[config.mk]
export PLATFORM = asap7
export DESIGN_NAME = trafclass_stats
export DESIGN_NICKNAME = d
export VERILOG_FILES = /design/src/rtl/trafclass_stats.sv
export SDC_FILE = /design/constraint.sdc
export NUM_CORES = 2
export LEC_CHECK = 0
export ABC_AREA = 0
export BUFFER_PORTS_ARGS = -buffer_cell BUFx2_ASAP7_75t_R
export CAP_MARGIN = 20
export CORE_MARGIN = 1
export CORE_UTILIZATION = 30
export CORNER = BC
export CTS_BUF_LIST = BUFx8_ASAP7_75t_R
export DETAILED_ROUTE_END_ITERATION = 7
export SYNTH_ARGS = -nofsm -noshare
export SYNTH_HDL_FRONTEND = slang
export SYNTH_SLANG_ARGS = --single-unit
[constraint.sdc]
# times in ps, capacitances in fF
create_clock -name clk_i -period 370 [get_ports clk_i]
set_clock_uncertainty 5 [all_clocks]
set_input_delay 18.5 -clock clk_i [delete_from_list [all_inputs] [get_ports clk_i]]
set_output_delay 18.5 -clock clk_i [all_outputs]
set_load 5 [all_outputs]
[src/rtl/trafclass_stats.sv]
// Per-class frame statistics: saturating live counters, snapshot into shadow registers, 1-cycle read port.
// Optional 48-bit per-class byte counters are compiled in with `define TRAFCLASS_STATS_BYTES_EN.
module trafclass_stats #(
  parameter int unsigned CLASS_NUM = 16,
  parameter int unsigned CNT_W     = 32,
  parameter int unsigned ADDR_W    = 7
) (
  input  logic                 clk_i,
  input  logic                 rst_i,
  input  logic                 clken_i,
  input  logic                 class_valid_i,
  input  logic [CLASS_NUM-1:0] class_flags_i,
  input  logic                 crc_err_i,
  input  logic [15:0]          frm_len_i,
  input  logic                 snapshot_i,
  output logic                 snapshot_done_o,
  input  logic                 rd_en_i,
  input  logic [ADDR_W-1:0]    rd_addr_i,
  output logic [31:0]          rd_data_o,
  output logic                 rd_valid_o
);

  typedef logic [CNT_W-1:0] cnt_t;
  typedef logic [47:0]      byt_t;

  function automatic cnt_t sat_inc(input cnt_t v);
    return (v == '1) ? v : v + cnt_t'(1);
  endfunction

  logic accept;
  cnt_t live_tot, live_crc, shd_tot, shd_crc;
  cnt_t nxt_tot, nxt_crc;
  cnt_t live_cls [CLASS_NUM];
  cnt_t shd_cls  [CLASS_NUM];
  cnt_t nxt_cls  [CLASS_NUM];
  logic [31:0] rd_word;

  assign accept = class_valid_i & clken_i;

`ifdef TRAFCLASS_STATS_BYTES_EN
  function automatic byt_t sat_add(input byt_t v, input logic [15:0] len);
    logic [48:0] sum;
    sum = {1'b0, v} + 49'(len);
    return sum[48] ? '1 : sum[47:0];
  endfunction

  byt_t live_byt [CLASS_NUM];
  byt_t shd_byt  [CLASS_NUM];
  byt_t nxt_byt  [CLASS_NUM];
`else
  logic unused_frm_len;
  assign unused_frm_len = ^frm_len_i;
`endif

  // A snapshot clears the base first, so an event in the same cycle lands in the new period.
  always_comb begin
    nxt_tot = snapshot_i ? '0 : live_tot;
    nxt_crc = snapshot_i ? '0 : live_crc;
    for (int unsigned i = 0; i < CLASS_NUM; i++) begin
      nxt_cls[i] = snapshot_i ? '0 : live_cls[i];
`ifdef TRAFCLASS_STATS_BYTES_EN
      nxt_byt[i] = snapshot_i ? '0 : live_byt[i];
`endif
    end
    if (accept) begin
      nxt_tot = sat_inc(nxt_tot);
      if (crc_err_i) begin
        nxt_crc = sat_inc(nxt_crc);
      end else begin
        for (int unsigned i = 0; i < CLASS_NUM; i++) begin
          if (class_flags_i[i]) begin
            nxt_cls[i] = sat_inc(nxt_cls[i]);
`ifdef TRAFCLASS_STATS_BYTES_EN
            nxt_byt[i] = sat_add(nxt_byt[i], frm_len_i);
`endif
          end
        end
      end
    end
  end

  always_comb begin
    rd_word = '0;
    if (32'(rd_addr_i) == 0) rd_word = 32'(shd_tot);
    if (32'(rd_addr_i) == 1) rd_word = 32'(shd_crc);
    for (int unsigned i = 0; i < CLASS_NUM; i++) begin
      if (32'(rd_addr_i) == i + 2) rd_word = 32'(shd_cls[i]);
`ifdef TRAFCLASS_STATS_BYTES_EN
      if (32'(rd_addr_i) == CLASS_NUM + 2 + i)     rd_word = shd_byt[i][31:0];
      if (32'(rd_addr_i) == 2 * CLASS_NUM + 2 + i) rd_word = {16'h0000, shd_byt[i][47:32]};
`endif
    end
  end

  always_ff @(posedge clk_i) begin
    if (!rst_i) begin
      live_tot        <= '0;
      live_crc        <= '0;
      shd_tot         <= '0;
      shd_crc         <= '0;
      live_cls        <= '{default: '0};
      shd_cls         <= '{default: '0};
`ifdef TRAFCLASS_STATS_BYTES_EN
      live_byt        <= '{default: '0};
      shd_byt         <= '{default: '0};
`endif
      snapshot_done_o <= 1'b0;
      rd_valid_o      <= 1'b0;
      rd_data_o       <= '0;
    end else begin
      live_tot <= nxt_tot;
      live_crc <= nxt_crc;
      live_cls <= nxt_cls;
`ifdef TRAFCLASS_STATS_BYTES_EN
      live_byt <= nxt_byt;
`endif
      if (snapshot_i) begin
        shd_tot <= live_tot;
        shd_crc <= live_crc;
        shd_cls <= live_cls;
`ifdef TRAFCLASS_STATS_BYTES_EN
        shd_byt <= live_byt;
`endif
      end
      snapshot_done_o <= snapshot_i;
      rd_valid_o      <= rd_en_i;
      if (rd_en_i) rd_data_o <= rd_word;
    end
  end

endmodule

==> impl_summary.txt <==
----------------------------------------------------
[Setup path]
  Depth of the most critical reg-to-reg path ... 7
  Arrival time of data at the critical path endpoint ... 411 ps
  Critical path peak fanout ... 17
  Maximum cell stage delay along the critical path ... between 50 and 60 ps
  Crit Reg-Reg Startpoint ... live_cls[70]
  Master of the slowest instance on the critical path ... OR4x1_ASAP7_75t_R
  Launching instance or port of the critical path ... snapshot_i
  Family with the most delay on the worst path ... simple AND/OR/NAND/NOR gates
  Type of element capturing the critical path ... register
  Category of the critical setup timing path ... in -> reg
  Register-to-register setup slack ... between 60 and 70 ps
  Worst path bufs/invs ... 7
  Kind of launch point of the worst setup path ... input pin
  Cell-by-cell listing of the critical path ... BUFx2 > BUFx2 > BUFx2 > BUFx8 > BUFx2 > BUFx6f > BUFx6f > OR3x1 > OR3x1 > OR4x1 > NAND2x2 > OR4x1 > XOR2x2 > AND2x2
  Capture instance of the worst register-to-register path ... live_cls[74]
  Critical path data required time ... 446 ps
  Most frequent cell on the critical path ... BUFx2_ASAP7_75t_R

[CTS]
  Skew-Pair Late Insertion Delay ... 96 ps
  Total number of H-tree levels ... 4
  Register clock-pin slew on the reported worst setup and hold paths ... between 10 and 15 ps
  Buffers from clock root to sink, at most ... 4
  Clock Root Buffer ... BUFx8_ASAP7_75t_R
  Clock tree from TritonCTS ... done
  Cts bufs inserted ... 147
  Post-CTS Resized ... 0
  Number of clock sinks ... 1186

[GRT]
  Total global-route track usage ... 0.0819
  First-pass GRT wire length ... 31700 um
  Congestion Overflow GR ... 0
  Vias in the first global route ... approximately 52000
  Maximum number of pins on one net before global-route repair ... around 150

[Floorplanning]
  Total core area ... 2840 sq um
  I/O pin total ... 80
  Die outline height ... 55.5 um
  Number of placement rows ... between 150 and 200
  Die outline area ... between 3000 and 4000 sq um
  Chip width ... 55.5 um
  Initial core utilization ... 0.302

[Cells and area]
  Number of nets at the end of the flow ... 6560
  Area taken by multi-input logic gates ... 446 sq um
  Final non-filler cell total ... 7198
  Proportion of layout cells with a drive suffix above 1 ... 0.345
  Post-route cell area ... 902 sq um
  Post-layout utilization of the core ... 0.318
  Antenna cell count ... 0
  Area used by sequential logic in the layout ... about 350 sq um
  Filler cells ... 12600
  Area grow syn2layout ... 5.16%

[Placed design]
  Quantity of I/O buffers inserted on ports ... 63
  Dpl cells ... between 6000 and 7000
  Pre-CTS setup slack ... 18.3 ps
  Global placer's final weighted congestion ... 0.602
  Placed inst area ... 863 sq um
  Placed wire-length estimate after detailed placement ... ~16000 um

[Worst hold path]
  Startpoint of the most critical hold path ... rst_i
  Path type of the worst min-delay path ... in -> reg
  WHS Path Cells ... 6
  Worst-case hold path end point ... live_cls[69]

[Power and ir drop]
  Pwr dens ... 11000 nW/um^2
  Leakage ... 569 nW
  Max IR drop VDD ... 3.48 mV
  Overall power ... 9.89 mW

[Synth]
  Proportion of register bits with asynchronous set or reset after synthesis ... 0
  Share of the synthesized area in the top cell type ... 0.403
  Fraction of the yosys area taken by sequential cells ... 0.403
  Post-synth design cell area ... 858 sq um
  Post-synth top flop ... DFFHQNx1_ASAP7_75t_R
  Synthesized flop and latch total ... around 1200
  Syn Nets ... 6573
  Dominant cell type by area after synthesis ... DFFHQNx1_ASAP7_75t_R
  Number of instances in the synthesized netlist ... 6527
  Distinct cell type count after synthesis ... 47
  Post-Synthesis Mean Instance Area ... 0.131 sq um
  Main area contributors after synthesis ... DFFHQNx1_ASAP7_75t_R (40%), OA211x2_ASAP7_75t_R (10%), NAND2x1_ASAP7_75t_R (6.7%)
  Number of warning messages in the yosys log ... 1

[STA]
  Worst hold margin ... 10.5 ps
  Final-report setup violation count ... 0
  Actual slew at the worst max-slew pin ... roughly 250 ps
  Total count of hold-check failures in the final report ... 0
  Shortest period the worst path allows ... between 300 and 400 ps
  Fraction of the cycle the final worst path needs ... 0.905
  Unrepaired setup endpoints after global routing ... false
  Rel. slew slack ... 0.204
  Count of pins over their slew limit ... 0
  Worst path setup slack after routing ... 35.3 ps
  Fmax ... 2990 MHz
  Final total negative setup slack ... 0 ps

[Route]
  Post-detailed-route count of antenna-violating nets ... 0
  1st-pass router iterations ... 5
  Drt initial violations ... 1890
  M4 routed WL ... 2370 um
  M3 WL ... 10200 um
  Drt wl/cell ... 3.07 um
  Post-detailed-routing wire length ... 22100 um
  DR DRC count ... 0
  M2 Routed Length ... 9070 um
  Via count ... 60800
  Routed vias/inst ... 8.44

[Flow run]
  Maximum Capacitance Violations ... 0

[Run status]
  Outcome ... finished clean

----------------------------------------------------
[sequential cells by signal, summed over array words and instances (netlist names)]
| register | count |
|---|---|
| rd_data_o | 32 |
| live_cls | 512 |
| rd_valid_o | 1 |
| live_crc | 32 |
| live_tot | 32 |
| shd_crc | 32 |
| shd_tot | 32 |
| snapshot_done_o | 1 |
| shd_cls | 512 |
[where the power goes]
group          internal, mW  switching, mW
logic                 0.333          0.457
clock network          2.22           1.82
registers              4.97         0.0884
[Yosys cell counts, types with 128 or more instances]
cell type             number
AND2x2_ASAP7_75t_R       358
AND3x1_ASAP7_75t_R       189
BUFx2_ASAP7_75t_R        438
DFFHQNx1_ASAP7_75t_R    1186
INVx1_ASAP7_75t_R        687
NAND2x1_ASAP7_75t_R      658
NOR2x1_ASAP7_75t_R       306
OA211x2_ASAP7_75t_R      735
OAI21x1_ASAP7_75t_R      128
OR2x2_ASAP7_75t_R        159
OR3x1_ASAP7_75t_R        304
OR4x1_ASAP7_75t_R        246
OR5x1_ASAP7_75t_R        139
XNOR2x2_ASAP7_75t_R      217
[cell families after synthesis]
logic type      share of synthesized area
simple gates                        0.265
compound gates                      0.198
xor+xnor                           0.0572
flops                               0.403
buf+inv                            0.0768
[routing by layer]
metal	share of wire	vias to the layer above	track usage
M1	-	22600	-
M6	0.00014	0	0
M3	0.46	3640	0.157
M4	0.11	356	0.0220
M5	0.019	2	0.0120
M2	0.41	34200	0.210
M7	0	-	0
[what timing repair did]
| action | in CTS | in global routing |
|---|---|---|
| setup buffers | 0 | 0 |
| setup endpoints to repair | 0 | 0 |
| endpoints found under the hold margin | 456 | 0 |
| hold buffers | 72 | 0 |
[layout make-up]
| type | count | area share |
|---|---|---|
| Clock inverter | 61 | 0.00360 |
| Timing Repair Buffer | 313 | 0.0311 |
| Clock buffer | 179 | 0.0347 |
| Tap cell | 593 | 0.0192 |
| Sequential cell | 1186 | 0.383 |
| Multi-Input combinational cell | 4179 | 0.495 |
| Inverter | 687 | 0.0334 |
[worst max-delay path by stage]
stage               endpoint  slack [ps]  cells after the start
5_1_grt        live_cls[363]          34                     14
6_report       live_cls[382]          35                     14
3_5_place_dp   live_cls[305]          18                     10
2_1_floorplan  live_cls[222]          82                      9
3_3_place_gp   live_cls[305]          13                     10
4_1_cts        live_cls[363]          62                     13
[worst register-to-register path: stages (launching register included)]
cell                  delay (ps)
DFFHQNx1_ASAP7_75t_R          53
OR5x1_ASAP7_75t_R             54
OR3x1_ASAP7_75t_R             28
OR4x1_ASAP7_75t_R             50
NAND3x2_ASAP7_75t_R           31
OR2x2_ASAP7_75t_R             29
XOR2x2_ASAP7_75t_R            28
AND2x2_ASAP7_75t_R            14
[cells in the final DEF (no fill, tap or decap), types with 181 or more instances in the layout]
cell	count
INVx1_ASAP7_75t_R	732
OR3x1_ASAP7_75t_R	304
AND3x1_ASAP7_75t_R	189
XNOR2x2_ASAP7_75t_R	217
OA211x2_ASAP7_75t_R	735
AND2x2_ASAP7_75t_R	357
NAND2x1_ASAP7_75t_R	657
DFFHQNx1_ASAP7_75t_R	1186
BUFx8_ASAP7_75t_R	181
NOR2x1_ASAP7_75t_R	306
OR4x1_ASAP7_75t_R	246
Note: power is estimated with default switching activity, not from simulation.
